[config.mk]
export PLATFORM = ihp-sg13g2
export DESIGN_NAME = seq_mag_comparator
export DESIGN_NICKNAME = d
export VERILOG_FILES = /design/src/rtl/seq_mag_comparator.sv
export SDC_FILE = /design/constraint.sdc
export NUM_CORES = 1
export LEC_CHECK = 0
export BUFFER_PORTS_ARGS = -buffer_cell sg13g2_buf_2
export CAP_MARGIN = 40
export CORE_UTILIZATION = 45
export CTS_BUF_LIST = sg13g2_buf_8
export CTS_CLUSTER_DIAMETER = 200
export DETAILED_ROUTE_END_ITERATION = 8
export PLACE_DENSITY = 0.66
export RECOVER_POWER = 25
export SYNTH_ARGS = -nofsm -noshare
export SYNTH_HDL_FRONTEND = slang
export SYNTH_SLANG_ARGS = --single-unit
[constraint.sdc]
create_clock -name clk -period 3 [get_ports clk]
set_clock_uncertainty 0.1 [all_clocks]
set_input_delay 0.15 -clock clk [delete_from_list [all_inputs] [get_ports clk]]
set_output_delay 0.15 -clock clk [all_outputs]
set_load 0.005 [all_outputs]
[src/rtl/seq_mag_comparator.sv]
// Sequential magnitude comparator: walks two WIDTH-bit operands MSB-first, DIGIT bits
// per clock, stopping at the first differing chunk. Result is a 3-bit one-hot code.
module seq_mag_comparator #(
  parameter int WIDTH = 16,
  parameter int DIGIT = 4
) (
  input  logic             clk,
  input  logic             rst,
  input  logic             start,
  input  logic [WIDTH-1:0] in1,
  input  logic [WIDTH-1:0] in2,
  input  logic             signed_mode,
  output logic             busy,
  output logic             done,
  output logic [2:0]       out
);

  localparam int NCHUNK = WIDTH / DIGIT;
  localparam int IDX_W  = (NCHUNK > 1) ? $clog2(NCHUNK) : 1;

  localparam logic [IDX_W-1:0] IDX_TOP  = IDX_W'(NCHUNK - 1);
  localparam logic [DIGIT-1:0] MSB_MASK = DIGIT'(1) << (DIGIT - 1);

  localparam logic [1:0] S_IDLE = 2'b00;
  localparam logic [1:0] S_CMP  = 2'b01;
  localparam logic [1:0] S_DONE = 2'b10;

  localparam logic [2:0] CODE_NONE = 3'b000;
  localparam logic [2:0] CODE_LT   = 3'b100;
  localparam logic [2:0] CODE_EQ   = 3'b010;
  localparam logic [2:0] CODE_GT   = 3'b001;

  generate
    if (WIDTH < 1 || DIGIT < 1 || (WIDTH % DIGIT) != 0) begin : g_bad_cfg
      $error("seq_mag_comparator: WIDTH must be a positive multiple of DIGIT");
    end
  endgenerate

  function automatic logic [2:0] chunk_code(input logic [DIGIT-1:0] a,
                                            input logic [DIGIT-1:0] b);
    if (a < b)      return CODE_LT;
    else if (a > b) return CODE_GT;
    else            return CODE_EQ;
  endfunction

  logic [1:0]       state_q, state_d;
  logic [IDX_W-1:0] idx_q,   idx_d;
  logic [WIDTH-1:0] a_q,     a_d;
  logic [WIDTH-1:0] b_q,     b_d;
  logic             sgn_q,   sgn_d;
  logic [2:0]       res_q,   res_d;

  logic [WIDTH-1:0] a_shl, b_shl;
  logic [DIGIT-1:0] a_chunk, b_chunk;
  logic             flip_msb;
  logic [2:0]       cmp_code;

  // Operands shift left after each equal chunk so the live chunk is always the top DIGIT bits.
  generate
    if (NCHUNK > 1) begin : g_shift
      assign a_shl = {a_q[WIDTH-DIGIT-1:0], {DIGIT{1'b0}}};
      assign b_shl = {b_q[WIDTH-DIGIT-1:0], {DIGIT{1'b0}}};
    end else begin : g_noshift
      assign a_shl = '0;
      assign b_shl = '0;
    end
  endgenerate

  // Offset-binary trick: flipping both sign bits on the top chunk makes an unsigned compare signed.
  assign flip_msb = sgn_q && (idx_q == IDX_TOP);
  assign a_chunk  = a_q[WIDTH-1 -: DIGIT] ^ (flip_msb ? MSB_MASK : '0);
  assign b_chunk  = b_q[WIDTH-1 -: DIGIT] ^ (flip_msb ? MSB_MASK : '0);
  assign cmp_code = chunk_code(a_chunk, b_chunk);

  always_comb begin
    state_d = state_q;
    idx_d   = idx_q;
    a_d     = a_q;
    b_d     = b_q;
    sgn_d   = sgn_q;
    res_d   = res_q;
    case (state_q)
      S_IDLE: begin
        if (start) begin
          a_d     = in1;
          b_d     = in2;
          sgn_d   = signed_mode;
          idx_d   = IDX_TOP;
          state_d = S_CMP;
        end
      end
      S_CMP: begin
        if (cmp_code != CODE_EQ) begin
          res_d   = cmp_code;
          state_d = S_DONE;
        end else if (idx_q == '0) begin
          res_d   = CODE_EQ;
          state_d = S_DONE;
        end else begin
          idx_d = idx_q - IDX_W'(1);
          a_d   = a_shl;
          b_d   = b_shl;
        end
      end
      S_DONE: begin
        state_d = S_IDLE;
      end
      default: begin
        state_d = S_IDLE;
      end
    endcase
  end

  always_ff @(posedge clk) begin
    if (rst) begin
      state_q <= S_IDLE;
      idx_q   <= IDX_TOP;
      a_q     <= '0;
      b_q     <= '0;
      sgn_q   <= 1'b0;
      res_q   <= CODE_NONE;
    end else begin
      state_q <= state_d;
      idx_q   <= idx_d;
      a_q     <= a_d;
      b_q     <= b_d;
      sgn_q   <= sgn_d;
      res_q   <= res_d;
    end
  end

  assign busy = (state_q != S_IDLE);
  assign done = (state_q == S_DONE);
  assign out  = res_q;

endmodule

==> results of run 1 <==
[layout make-up]
type,instances,area (sq um)
fillers,559,3993
multi-input cells,227,2234
clock buffers,9,212.3
repair buffers,72,587.9
flip-flops and latches,40,1960
tie cells,40,290.3
inverters,4,21.77
[how the worst max path moves through the flow]
stage               startpoint       to  slack (ns)  depth (start not counted)
global placement    state_q[0]   b_q[6]        1.42                          7
CTS                 state_q[0]   b_q[6]        1.37                          7
global route        state_q[0]   b_q[6]        1.19                          7
floorplan              b_q[13]  b_q[15]        1.81                          7
finish              state_q[0]   b_q[6]        1.34                          7
detailed placement  state_q[0]   b_q[6]        1.41                          7
[through the flow]
step	setup slack, ns	hold slack (ns)
after floorplan	1.808	0.1557
after global routing	1.192	0.03705
after global placement	1.422	0.1883
after CTS	1.368	0.03972
after detailed placement	1.405	0.1903
final	1.341	0.04752
[cells by family after synthesis]
group	after synthesis	share of synthesized area, %
compound gates	95	23.36
simple gates	128	26.12
flops	40	44.36
other cells	1	0.1643
buf+inv	27	4.682
xor+xnor	4	1.314
[registers in the layout (all words and copies together) (netlist names)]
register  count
idx_q         2
sgn_q         1
state_q       2
a_q          16
out           3
b_q          16
[worst max-delay path: cells and delay by family, from the launching register on]
kind,cells,cell delay (ns)
AND/OR/NAND/NOR,3,0.59
buffers and inverters,2,0.42
flip-flops,1,0.23
AO/OA/AOI/OAI,2,0.21
[power by group]
part | internal [mW] | switching (mW) | total [mW]
clock network | 0.220 | 0.141 | 0.361
logic | 0.122 | 0.158 | 0.280
registers | 0.810 | 0.0395 | 0.849
total | 1.15 | 0.338 | 1.49
[routing by layer]
metal | up-vias | wire [um] | part of all wire, % | track usage [%]
Metal1 | 1220 | - | - | -
Metal3 | 33 | 3733 | 42 | 10.67
Metal4 | 0 | 203 | 2.3 | 0.1570
Metal2 | 1029 | 5036 | 56 | 18.60
Metal5 | - | 0 | 0 | 0
[cells in the final DEF (no fill, tap or decap), drive strengths merged]
master,count
a221oi,1
o21ai,4
nor4,1
a21oi,41
xor2,4
inv,4
and2,3
tiehi,40
or2,8
nor2,9
nand3,24
nor3,3
nand3b,21
nor2b,8
dfrbpq,40
nand2,46
a22oi,7
a21o,42
nand2b,5
buf,81
==> key figures, run 1 <==
Run status
  – Status: finished, final reports clean

Drt
  – Initial DRC count: 97
  – Initial DRT Pass Iterations: 4
  – Via density per instance: 5.821
  – Vias: 2282
  – Total wire length: roughly 9000 um
  – ANT nets after route: 0
  – Number of remaining DRC errors: 0
  – Post-DR wirelength/cell: 22.89 um

Clock tree
  – Post-cts resize count: 0
  – CTS H-tree lvls: 3
  – CTS tree: built
  – Clock Latency Late Sink: around 0.17 ns
  – CTS root buf: buf_8
  – Cts hold-fix bufs: 0
  – Max clock buf depth: 2
  – TritonCTS buffer count: 9
  – CTS Sinks: 40
  – Reg clk slew, reported paths: around 0.030 ns
  – Post-CTS Setup Bufs: 0

Synth
  – Synthesized area per cell: around 15 sq um
  – Synth top area cells: dfrbpq_1, a21o_1, a21oi_1
  – Synth area leader: dfrbpq_1
  – #FFs+latches synth: 40
  – YS warnings: 1
  – Cells after Synth: roughly 300
  – Most common cell in the netlist: nand2_1
  – Sequential fraction of the synthesis area: 44.36%
  – Share of the synthesized area in the top cell type: 44.36%
  – Ys flop type: dfrbpq_1
  – Post-synth top cells: nand2_1, a21o_1, a21oi_1
  – Mapped Area: around 4400 sq um
  – Post-synth cell types: 23

Global route
  – Initial antenna violation count: 0
  – First-pass GRT wire length: 14220 um
  – Grt ovf: 0
  – Vias in the first global route: 2376
  – Pin count of the biggest net entering global routing: 9
  – GRT Overall Usage: slightly above 7%

Die
  – Core area: 9299 sq um
  – Die Area: ~18000 sq um
  – Rows: 25
  – # IOs: 41
  – Initial Util: 47.51%
  – Num tapcells: 0
  – Die width: about 130 um
  – Die Y-Extent: 134.1 um

Timing
  – Max-fanout violation count: 0
  – Rel. slew slack: 88.85%
  – Max frequency: approximately 600 MHz
  – Fin. Hold Viols: 0
  – Crit share post-route: 55.31%
  – Fin. max-slew vios: 0
  – RSZ-0062 raised after global routing: false
  – Slew @ Worst Pin: 0.2795 ns
  – TNS Setup: 0 ns
  – Crit path time final: 1.659 ns
  – Final-report setup violation count: 0

Worst setup path
  – Slowest stage cell, crit path: dfrbpq_1
  – Req. time, crit path: just under 3 ns
  – Crit Path Category: reg2reg
  – WP data arrival: 1.61 ns
  – Most used cell, CP: buf_1
  – CP startpoint kind: flip-flop
  – Worst r2r path cells: 7
  – Reg2Reg Capture Point: b_q[6]
  – Crit-path max FO: 8
  – Crit end category: flip-flop
  – Worst flop-to-flop path startpoint: state_q[0]
  – Critical path cell sequence: buf_1, nand2b_1, nor2_2, buf_1, nand3_1, a21oi_1, a21o_1
  – Slack of the worst reg-to-reg path: about 1.3 ns
  – Slowest stage delay, CP: 0.23 ns

Pwr
  – Leak Pwr: 263.3 nW
  – Worst vdd ir: around 2.4 mV
  – Final Power: 1.490 mW
  – PwrDens: roughly 280 nW/um^2

Final layout
  – Finished Core Util: 57.05%
  – Net count, final: between 400 and 500
  – Ant diodes: 0
  – Layout area overhead: 20.08%
  – Proportion of layout cells with a drive suffix above 1: 11.73%
  – Final Non-Filler Cells: 392
  – Post-Layout Inst Area: 5305 sq um

Worst hold path
  – Hold worst-path end: sgn_q
  – Hold path cells: 2
  – Hold wc startpoint: rst
  – Hold/Removal Path Class: in2reg

Place
  – Dpl cell area: 5111 sq um
  – Cell Count Post-Placement: between 300 and 400
  – GPL Wtd Cong: 0.4711
  – DP HPWL: 7112 um
  – I/O Buffers: 40

Job
  – Max cap viols: 0
(Power assumes the default switching activity.)
==> run 2, diff against run 1 <==
Settings changed: PLACE_DENSITY 0.66 to 0.69.
Clock period 3 ns to 1.4 ns, I/O delays scaled along.
==> key figures, run 2 (synthesis results as in run 1) <==
Drt
  – Metal4 WL: 223 um (+9.9%)
  – ANT nets after route: 0 (unchanged)
  – Initial DRT Pass Iterations: 4 (unchanged)
  – Vias: 2269 (-0.57%)
  – Total wire length: 8984 um (+0.12%)
  – Initial DRC count: 103 (+6.2%)
  – Metal3 routed WL: 3726 um (-0.19%)
  – Wire length on Metal2: 5033 um (about the same)
  – Post-DR wirelength/cell: 21.75 um (-5.0%)
  – Via density per instance: 5.494 (-5.6%)
  – Number of remaining DRC errors: 0 (unchanged)

Job
  – Max cap viols: 0 (unchanged)

Global route
  – First-pass GRT wire length: 14330 um (+0.76%)
  – GRT Overall Usage: 7.117% (unchanged)
  – Initial antenna violation count: 0 (unchanged)
  – Pin count of the biggest net entering global routing: 9 (unchanged)
  – Vias in the first global route: 2350 (-1.1%)
  – Grt ovf: 0 (unchanged)

Die
  – Die Y-Extent: 134.1 um (unchanged)
  – Num tapcells: 0 (unchanged)
  – Rows: 25 (unchanged)
  – Die Area: 17980 sq um (unchanged)
  – Die width: 134.1 um (unchanged)
  – Core area: 9299 sq um (unchanged)
  – # IOs: 41 (unchanged)
  – Initial Util: 47.51% (unchanged)

Worst setup path
  – Slack of the worst reg-to-reg path: 0.06 ns (-1.28 ns)
  – Crit-path max FO: 6 (-2)
  – Req. time, crit path: 1.36 ns (-1.60 ns)
  – Reg2Reg Capture Point: b_q[14]
  – Worst flop-to-flop path startpoint: a_q[12]
  – Worst r2r path cells: 8 (+1)
  – WP data arrival: 1.29 ns (-0.32 ns)
  – CP startpoint kind: flip-flop
  – Crit Path Category: reg2reg
  – Crit end category: flip-flop

Place
  – Cell Count Post-Placement: 392 (+2.3%)
  – DP HPWL: 7163 um (+0.71%)
  – I/O Buffers: 40 (unchanged)
  – GPL Wtd Cong: 0.4590 (-2.6%)

Worst hold path
  – Hold worst-path end: a_q[14]
  – Hold/Removal Path Class: in2reg
  – Hold path cells: 5 (+3)
  – Hold wc startpoint: in1[14]

Final layout
  – Most common cell after layout, fill and taps aside: nand2_1
  – Most frequent cells in the layout: nand2_1, a21o_1, a21oi_1
  – Layout area overhead: 27.06%
  – Finished Core Util: 60.37% (+3.3 points)
  – Final Non-Filler Cells: 413 (+5.4%)
  – Net count, final: 451 (+4.9%)
  – Proportion of layout cells with a drive suffix above 1: 13.80% (+2.1 points)
  – Fill count: 531 (-5.0%)
  – Ant diodes: 0 (unchanged)

Clock tree
  – Max clock buf depth: 2 (unchanged)
  – CTS Sinks: 40 (unchanged)
  – CTS tree: built
  – CTS root buf: buf_8
  – CTS H-tree lvls: 3 (unchanged)
  – Reg clk slew, reported paths: 0.03 ns (about the same)
  – TritonCTS buffer count: 9 (unchanged)
  – Clock Latency Late Sink: 0.17 ns (about the same)

Timing
  – Max frequency: 748.8 MHz (+24%)
  – Final-report setup violation count: 0 (unchanged)
  – Fin. max-slew vios: 0 (unchanged)
  – Final hold slack: 0.1045 ns (+0.05696 ns)
  – Crit share post-route: 95.39% (+40 points)
  – Crit path time final: 1.335 ns (-0.3237 ns)
  – Rel. slew slack: 92.15% (+3.3 points)
  – Max-fanout violation count: 0 (unchanged)
  – Fin. Hold Viols: 0 (unchanged)
  – TNS Setup: 0 ns (unchanged)
  – Slew @ Worst Pin: 0.1969 ns (-0.08260 ns)

Run status
  – Status: finished, final reports clean

Pwr
  – PwrDens: 585.1 nW/um^2 (+110%)
  – Leak Pwr: 252.4 nW (-4.1%)
  – Final Power: 3.284 mW (+120%)
  – Worst vdd ir: 6.383 mV (+170%)
## run 2: cell types whose count changed in the layout (fill, tap and decap cells not counted), sizes merged
cell / delta
dlygate4sd3: +10
buf: +11
## run 2: area by class of cell
class | count | area, sq um | area share (%)
inverters | 4 | 21.77 | 0.3878
clock buffers | 9 | 212.3 | 3.782
tie cells | 40 | 290.3 | 5.171
multi-input cells | 227 | 2250 | 40.08
repair buffers | 93 | 878.2 | 15.64
flip-flops and latches | 40 | 1961 | 34.94
## run 2: per-stage QoR
step	worst slack, ns	area (sq um)
final	0.06458	5614
after global routing	-0.01995	5614
after CTS	0.04385	5594
after detailed placement	0.05239	5218
after global placement	0.08101	5218
after floorplan	0.2081	4701
## run 2: layer usage
metal	track usage [%]	vias to the layer above	share of wire, %
Metal5	0	-	0
Metal4	0.05233	0	2.5
Metal3	10.87	34	41
Metal2	18.45	982	56
Metal1	-	1253	-
## run 2: report_power, final
part           switching [mW]  internal [mW]
logic                   0.365          0.348
clock network           0.290          0.471
registers              0.0731           1.74
## run 2: worst max-delay path by stage
| stage | startpoint | slack (ns) | cells after the start | to |
|---|---|---|---|---|
| detailed placement | a_q[13] | 0.05 | 7 | b_q[0] |
| floorplan | b_q[13] | 0.21 | 7 | b_q[15] |
| finish | a_q[12] | 0.06 | 8 | b_q[14] |
| global route | b_q[12] | -0.02 | 8 | b_q[14] |
| CTS | b_q[14] | 0.04 | 6 | b_q[13] |
| global placement | b_q[12] | 0.08 | 6 | b_q[9] |
## run 2: critical path: stages (launching register included)
cell,delay (ns)
dfrbpq_1,0.21
xor2_1,0.12
nor4_2,0.20
buf_2,0.15
buf_1,0.09
buf_1,0.07
nand3_1,0.10
a21oi_1,0.10
a21o_1,0.08
## run 2: repair_timing
| item | CTS | global route |
|---|---|---|
| gates resized for setup | 0 | 7 |
| setup buffers | 0 | 2 |
| endpoints found under the setup margin | 0 | 27 |
| hold endpoints to repair | 10 | 0 |
| hold buffers | 10 | 0 |
